===== src/rtl/frac_bcd_serializer_pkg.sv =====
// -----------------------------------------------------------------------------
// frac_bcd_serializer_pkg
// Shared constants and types for the fraction-to-BCD serializer: FSM state
// encoding, digit width, decimal base and a counter-width helper.
// No ports (package).
// -----------------------------------------------------------------------------
package frac_bcd_serializer_pkg;

  localparam int DIGIT_W  = 4;
  localparam int DEC_BASE = 10;

  typedef enum logic [2:0] {
    S_IDLE  = 3'd0,
    S_CONV  = 3'd1,
    S_RND   = 3'd2,
    S_CARRY = 3'd3,
    S_FIN   = 3'd4
  } state_t;

  // A single-digit converter still needs a 1-bit counter.
  function automatic int cnt_width(input int n_digits);
    return (n_digits > 1) ? $clog2(n_digits) : 1;
  endfunction

endpackage


===== src/rtl/frac_bcd_serializer_if.sv =====
// -----------------------------------------------------------------------------
// frac_bcd_serializer_if
// Start/busy/done handshake plus data buses of the fraction-to-BCD serializer.
//   iSTART   master->slave  conversion request
//   iFRAC    master->slave  binary fraction 0.F
//   oBUSY    slave->master  converter active
//   oDONE    slave->master  one-cycle result-valid pulse
//   oDIGITS  slave->master  BCD digits, digit k at [4k+3:4k], k=0 = tenths
//   oCARRY   slave->master  rounding overflowed to 1.000...
// -----------------------------------------------------------------------------
interface frac_bcd_serializer_if #(
  parameter int FRAC_W   = 15,
  parameter int N_DIGITS = 7
);

  logic                  iSTART;
  logic [FRAC_W-1:0]     iFRAC;
  logic                  oBUSY;
  logic                  oDONE;
  logic [4*N_DIGITS-1:0] oDIGITS;
  logic                  oCARRY;

  modport master (
    output iSTART, iFRAC,
    input  oBUSY, oDONE, oDIGITS, oCARRY
  );

  modport slave (
    input  iSTART, iFRAC,
    output oBUSY, oDONE, oDIGITS, oCARRY
  );

endinterface


===== src/rtl/frac_bcd_serializer_digit_step.sv =====
// -----------------------------------------------------------------------------
// frac_bcd_serializer_digit_step
// Combinational x10 step of a binary fraction: the integer part of rem*10 is
// the next decimal digit, the fractional part is the new remainder.
//   i_rem       in   FRAC_W   current remainder
//   o_digit     out  4        next decimal digit (always 0..9)
//   o_rem_next  out  FRAC_W   remainder after the step
// -----------------------------------------------------------------------------
module frac_bcd_serializer_digit_step
  import frac_bcd_serializer_pkg::*;
#(
  parameter int FRAC_W = 15
) (
  input  logic [FRAC_W-1:0]  i_rem,
  output logic [DIGIT_W-1:0] o_digit,
  output logic [FRAC_W-1:0]  o_rem_next
);

  logic [FRAC_W+DIGIT_W-1:0] w_ext;
  logic [FRAC_W+DIGIT_W-1:0] w_prod;

  // rem*10 as rem*8 + rem*2; 4 extra bits hold the product without overflow.
  assign w_ext      = {{DIGIT_W{1'b0}}, i_rem};
  assign w_prod     = (w_ext << 3) + (w_ext << 1);
  assign o_digit    = w_prod[FRAC_W+DIGIT_W-1:FRAC_W];
  assign o_rem_next = w_prod[FRAC_W-1:0];

endmodule


===== src/rtl/frac_bcd_serializer.sv =====
// -----------------------------------------------------------------------------
// frac_bcd_serializer
// Converts an unsigned binary fraction 0.F into N_DIGITS decimal BCD digits,
// one digit per clock, with optional round-half-up on the last digit.
//   iCLK    in   clock, rising edge
//   iRST_N  in   asynchronous active-low reset
//   bus     slave modport of frac_bcd_serializer_if (start/busy/done, data)
//
// state | meaning
// IDLE  | waiting for iSTART, results held
// CONV  | produce digit[cnt] from rem*10
// RND   | compute guard digit, decide whether to round up
// CARRY | increment digit[cnt], rippling toward tenths on 9
// FIN   | oDONE pulse, results valid
// -----------------------------------------------------------------------------
module frac_bcd_serializer
  import frac_bcd_serializer_pkg::*;
#(
  parameter int FRAC_W   = 15,
  parameter int N_DIGITS = 7,
  parameter int ROUND    = 1
) (
  input logic                  iCLK,
  input logic                  iRST_N,
  frac_bcd_serializer_if.slave bus
);

  localparam int                 CNT_W      = cnt_width(N_DIGITS);
  localparam logic [CNT_W-1:0]   CNT_LAST   = CNT_W'(N_DIGITS - 1);
  localparam logic [DIGIT_W-1:0] DIGIT_MAX  = DIGIT_W'(DEC_BASE - 1);
  localparam logic [DIGIT_W-1:0] GUARD_HALF = DIGIT_W'(DEC_BASE / 2);

  state_t                             r_state;
  logic [FRAC_W-1:0]                  r_rem;
  logic [CNT_W-1:0]                   r_cnt;
  logic [N_DIGITS-1:0][DIGIT_W-1:0]   r_digits;
  logic                               r_busy;
  logic                               r_done;
  logic                               r_carry;

  logic [DIGIT_W-1:0]                 w_digit;
  logic [FRAC_W-1:0]                  w_rem_next;

  // Shared between CONV (real digits) and RND (guard digit from the final rem).
  frac_bcd_serializer_digit_step #(
    .FRAC_W (FRAC_W)
  ) u_step (
    .i_rem      (r_rem),
    .o_digit    (w_digit),
    .o_rem_next (w_rem_next)
  );

  // oBUSY/oDONE are registered alongside the state so they are exact decodes
  // of the next state: busy whenever not IDLE, done only in FIN.
  always_ff @(posedge iCLK or negedge iRST_N) begin
    if (!iRST_N) begin
      r_state  <= S_IDLE;
      r_rem    <= '0;
      r_cnt    <= '0;
      r_digits <= '0;
      r_busy   <= 1'b0;
      r_done   <= 1'b0;
      r_carry  <= 1'b0;
    end else begin
      case (r_state)
        S_IDLE: begin
          if (bus.iSTART) begin
            r_rem    <= bus.iFRAC;
            r_cnt    <= '0;
            r_digits <= '0;
            r_carry  <= 1'b0;
            r_busy   <= 1'b1;
            r_state  <= S_CONV;
          end
        end

        S_CONV: begin
          r_digits[r_cnt] <= w_digit;
          r_rem           <= w_rem_next;
          if (r_cnt == CNT_LAST) begin
            if (ROUND != 0) begin
              r_state <= S_RND;
            end else begin
              r_done  <= 1'b1;
              r_state <= S_FIN;
            end
          end else begin
            r_cnt <= r_cnt + CNT_W'(1);
          end
        end

        S_RND: begin
          if (w_digit >= GUARD_HALF) begin
            r_cnt   <= CNT_LAST;
            r_state <= S_CARRY;
          end else begin
            r_done  <= 1'b1;
            r_state <= S_FIN;
          end
        end

        // Least significant digit first; the first non-9 digit absorbs the carry.
        S_CARRY: begin
          if (r_digits[r_cnt] == DIGIT_MAX) begin
            r_digits[r_cnt] <= '0;
            if (r_cnt == '0) begin
              r_carry <= 1'b1;
              r_done  <= 1'b1;
              r_state <= S_FIN;
            end else begin
              r_cnt <= r_cnt - CNT_W'(1);
            end
          end else begin
            r_digits[r_cnt] <= r_digits[r_cnt] + DIGIT_W'(1);
            r_done          <= 1'b1;
            r_state         <= S_FIN;
          end
        end

        S_FIN: begin
          r_done  <= 1'b0;
          r_busy  <= 1'b0;
          r_state <= S_IDLE;
        end

        default: begin
          r_done  <= 1'b0;
          r_busy  <= 1'b0;
          r_state <= S_IDLE;
        end
      endcase
    end
  end

  assign bus.oBUSY   = r_busy;
  assign bus.oDONE   = r_done;
  assign bus.oDIGITS = r_digits;
  assign bus.oCARRY  = r_carry;

endmodule


===== src/flat_wrapper.sv =====
// flat-port wrapper written by rule: the top's interface ports become plain ports
module frac_bcd_serializer_flat import frac_bcd_serializer_pkg::*;
#(
  parameter int FRAC_W   = 15,
  parameter int N_DIGITS = 7,
  parameter int ROUND    = 1
)
  (iCLK, iRST_N, bus_iSTART, bus_iFRAC, bus_oBUSY, bus_oDONE, bus_oDIGITS, bus_oCARRY);
  frac_bcd_serializer_if #(.FRAC_W(FRAC_W), .N_DIGITS(N_DIGITS)) bus_i ();
  input logic iCLK;
  input logic iRST_N;
  input wire logic [$bits(bus_i.iSTART)-1:0] bus_iSTART;
  input wire logic [$bits(bus_i.iFRAC)-1:0] bus_iFRAC;
  output wire logic [$bits(bus_i.oBUSY)-1:0] bus_oBUSY;
  output wire logic [$bits(bus_i.oDONE)-1:0] bus_oDONE;
  output wire logic [$bits(bus_i.oDIGITS)-1:0] bus_oDIGITS;
  output wire logic [$bits(bus_i.oCARRY)-1:0] bus_oCARRY;
  assign bus_i.iSTART = bus_iSTART;
  assign bus_i.iFRAC = bus_iFRAC;
  assign bus_oBUSY = bus_i.oBUSY;
  assign bus_oDONE = bus_i.oDONE;
  assign bus_oDIGITS = bus_i.oDIGITS;
  assign bus_oCARRY = bus_i.oCARRY;
  frac_bcd_serializer #(.FRAC_W(FRAC_W), .N_DIGITS(N_DIGITS), .ROUND(ROUND)) u_core (.iCLK(iCLK), .iRST_N(iRST_N), .bus(bus_i));
endmodule

===== config.mk =====
export PLATFORM = ihp-sg13g2
export DESIGN_NAME = frac_bcd_serializer_flat
export DESIGN_NICKNAME = d
export VERILOG_FILES = /design/src/rtl/frac_bcd_serializer_pkg.sv /design/src/rtl/frac_bcd_serializer_if.sv /design/src/rtl/frac_bcd_serializer_digit_step.sv /design/src/rtl/frac_bcd_serializer.sv /design/src/flat_wrapper.sv
export SDC_FILE = /design/constraint.sdc
export NUM_CORES = 1
export LEC_CHECK = 0
export BUFFER_PORTS_ARGS = -buffer_cell sg13g2_buf_2
export CORE_MARGIN = 30
export CORE_UTILIZATION = 50
export CTS_CLUSTER_SIZE = 5
export DETAILED_ROUTE_END_ITERATION = 16
export GPL_TIMING_DRIVEN = 0
export PLACE_DENSITY = 0.71
export SYNTH_ARGS = -nofsm -noshare
export SYNTH_HDL_FRONTEND = slang
export SYNTH_HIERARCHICAL = 1
export SYNTH_SLANG_ARGS = --single-unit

===== constraint.sdc =====
create_clock -name iCLK -period 2 [get_ports iCLK]
set_clock_uncertainty 0.05 [all_clocks]
set_input_delay 0.3 -clock iCLK [delete_from_list [all_inputs] [get_ports iCLK]]
set_output_delay 0.3 -clock iCLK [all_outputs]
set_load 0.005 [all_outputs]

==> results by group <==
Outcome
  – Status: finished with violations
  – Failing checks: negative setup slack

Floorplan
  – # Taps: 0
  – Starting Density: 0.512
  – Core box area: 13900 um2
  – Die height: 179 um
  – Ports: 49
  – Die X: 179 um
  – DIE AREA: 32200 um2
  – # rows: 31

Critical path
  – Slowest cell on the critical path: dfrbpq_2
  – CP startpoint kind: flop
  – Crit-path max cell delay: 0.22 ns
  – Setup crit end kind: flop
  – CP arrival: 2.30 ns
  – Worst Path Required: 2.09 ns
  – Worst path cell trace: buf_8 -> nand2_2 -> o21ai_1 -> buf_2 -> a21oi_2 -> or3_1 -> a22oi_1 -> xnor2_1 -> o21ai_1 -> a21oi_2 -> nand2_2 -> a221oi_1 -> o21ai_1 -> buf_4 -> a21oi_2 -> mux2_1
  – Crit Path Max Fanout: 4
  – Setup CP Type: reg -> reg

Synthesis
  – Seq/Total Area, Yosys: 0.357
  – Most common cell in the netlist: o21ai_1
  – Top cells by area, synth: dfrbpq_1, o21ai_1, a21oi_1
  – Post-synth top area share: 0.357
  – Leading area contributor after synthesis: dfrbpq_1
  – Mapped Area: 7140 um2
  – Post-synth net total: 537
  – Ys Warns: 5
  – Syn Inst Count: 519
  – Syn_area_per_cell: 13.8 um2
  – Top post-synthesis cells by count: o21ai_1, a21oi_1, nand2_1, dfrbpq_1, nor2_1
  – Post-synth cell types: 38
  – Ys flop type: dfrbpq_1
  – Synthesis-stage register bit count: 52

Global route
  – Global route overflow: 0
  – First-pass GRT wire length: 30.3 mm
  – Largest net degree at the start of global routing: 9
  – Vias in the first global route: 4635
  – Overall Global Routing Usage: 0.0834
  – Initial antenna violation count: 0

Layout
  – Fraction of layout cells with a size suffix above 1: 0.184
  – Final nets: 708
  – N_diodes: 0
  – Synthesis-to-layout area growth: 23.6%
  – Post-layout util: 0.633

STA
  – Final-report setup violation count: 6
  – Crit path time final: 2.21 ns
  – Unrepaired setup endpoints after global routing: true
  – Slew Viols, Final: 0
  – Tcrit/Tclk final: 1.11
  – Fin. Hold Viols: 0
  – Fmax: 452 MHz
  – Max-fanout violation count: 0
  – Max-Slew Margin vs Limit: 0.826
  – Worst slew pin tran: 0.437 ns
  – Fin worst setup slack: -0.211 ns

Pwr
  – Worst IR Drop VDD: 9.49 mV
  – Clk pwr share: 0.064
  – P_int: 3.93 mW
  – Seq pwr share: 0.330
  – Comb power frac: 0.605
  – Power per cell area: 760 nW/um2
  – P_leak: 374 nW
  – Sw Share: 0.414
  – Net Switching: 2.78 mW
  – Total power: 6.71 mW

CTS
  – Worst skew pair latency: 0.25 ns
  – Clk root buf: buf_4
  – Clk sink count: 52
  – CTS Buffer Depth: 2
  – CTS Buf Count: 9
  – H-tree lvl count: 3
  – Clk slew on worst S/H paths: 0.06 ns
  – Post-cts hold buffer count: 0
  – TritonCTS clock tree: done

Placement
  – Pre-CTS WS: -0.513 ns
  – GP Congestion: 0.507
  – I/O Buffers: 48
  – Dpl hpwl: 14.0 mm

Route
  – Post-Route WL: 19.9 mm
  – Post-route ant nets: 0
  – Routed len/inst: 28.8 um
  – DRC violations left: 0
  – DR vias: 4674
  – Initial DRC Count: 465
  – Drt first pass iters: 4
  – Via-to-Cell Ratio: 6.75

Run
  – Max Cap Viol: 0

Hold path
  – HP Class: in -> reg
## worst max-delay path: cells and delay by family, from the launching register on
kind	cells	cell delay (ns)
AOI/OAI and AO/OA	8	0.91
buffers and inverters	3	0.32
and+or+nand+nor	3	0.27
DFF	1	0.22
xor gates and xnor gates	1	0.17
muxes	1	0.17
## cell type report
class	instances	area, um2
timing repair buffer	162	1440
fill	734	5120
clock buffer	9	131
tie	1	7.26
multi-input combinational	411	4170
buffer	38	410
inverter	15	83.5
clock inverter	4	21.8
sequential	52	2560
## stage by stage
stage | hold WS, ns | instances | setup TNS [ns] | area (um2)
after global placement | 0.224 | 567 | -0.981 | 7570
after detailed placement | 0.229 | 611 | -3.67 | 7890
final | 0.234 | 692 | -0.821 | 8830
after CTS | 0.229 | 693 | -0.151 | 8720
after floorplan | 0.219 | 519 | 0 | 7140
after global routing | 0.226 | 692 | -3.01 | 8830
## layout by cell type, fill, tap and decap left out, types with 6 or more instances in the layout
cell,instances
xnor2_1,8
buf_1,121
a21oi_1,68
a21oi_2,7
a221oi_1,8
nand2_2,6
buf_2,64
dfrbpq_1,43
a22oi_1,6
nand3_1,10
buf_8,9
buf_4,12
nand2_1,51
nor2b_1,8
dfrbpq_2,9
nor2_1,33
xor2_1,9
nor3_1,8
nand2b_1,18
o21ai_1,88
inv_1,18
and2_1,25
mux2_1,18
## registers in the layout, summed over array words and instances, names as in the netlist
register and flops:
u_core/r_state 3, u_core/bus.oCARRY 1, u_core/bus.oBUSY 1, u_core/r_cnt 3, u_core/bus.oDIGITS 28, u_core/r_rem 15, u_core/bus.oDONE 1
## power by group through the flow
stage	logic, mW	clock network, mW	registers [mW]
finish	4.06	0.430	2.22
global route	4.40	0.472	2.25
CTS	3.76	0.434	2.21
detailed placement	3.32	0	2.21
global placement	3.06	0	2.21
floorplan	2.35	0	2.15
## routing by layer
metal,wire [um],track usage,vias to the layer above,share of wire
Metal5,74,0,-,0.0037
Metal3,8780,0.129,330,0.44
Metal1,-,-,2189,-
Metal2,9030,0.201,2141,0.45
Metal4,2020,0.0131,14,0.10
## logic make-up (layout without fill, tap and decap cells)
kind of cell / count (synthesis) / in the layout / share of synthesized area
AOI/OAI and AO/OA: 184 / 184 / 0.246
xor gates and xnor gates: 17 / 17 / 0.0346
buffers and inverters: 55 / 228 / 0.0722
DFF: 52 / 52 / 0.357
muxes: 22 / 22 / 0.0643
other: 1 / 1 / 0.00102
and+or+nand+nor: 188 / 188 / 0.225
## worst paths after layout
kind                                               startpoint                       endpoint  slack (ns)  cells after the start
worst max-delay path              u_core/r_rem[6]$_DFFE_PN0P_    u_core/r_cnt[2]$_DFFE_PN0P_       -0.21                     16
worst min-delay path                             bus_iFRAC[9]    u_core/r_rem[9]$_DFFE_PN0P_        0.23                      4
max in group asynchronous                              iRST_N  u_core/r_state[1]$_DFFE_PN0P_        0.98                      4
worst max register to register    u_core/r_rem[6]$_DFFE_PN0P_    u_core/r_cnt[2]$_DFFE_PN0P_       -0.21                     16
worst min register to register  u_core/bus.oCARRY$_DFFE_PN0P_  u_core/bus.oCARRY$_DFFE_PN0P_        0.24                      2
min in group asynchronous                              iRST_N   u_core/r_rem[14]$_DFFE_PN0P_        0.34                      2
## timing repair
item                                    4_1_cts  5_1_grt
endpoints found under the setup margin       26       39
setup buffers                                73       17
pin swaps                                    21       19
gates resized for setup                      37       27
Note: power is estimated with default switching activity, not from simulation.
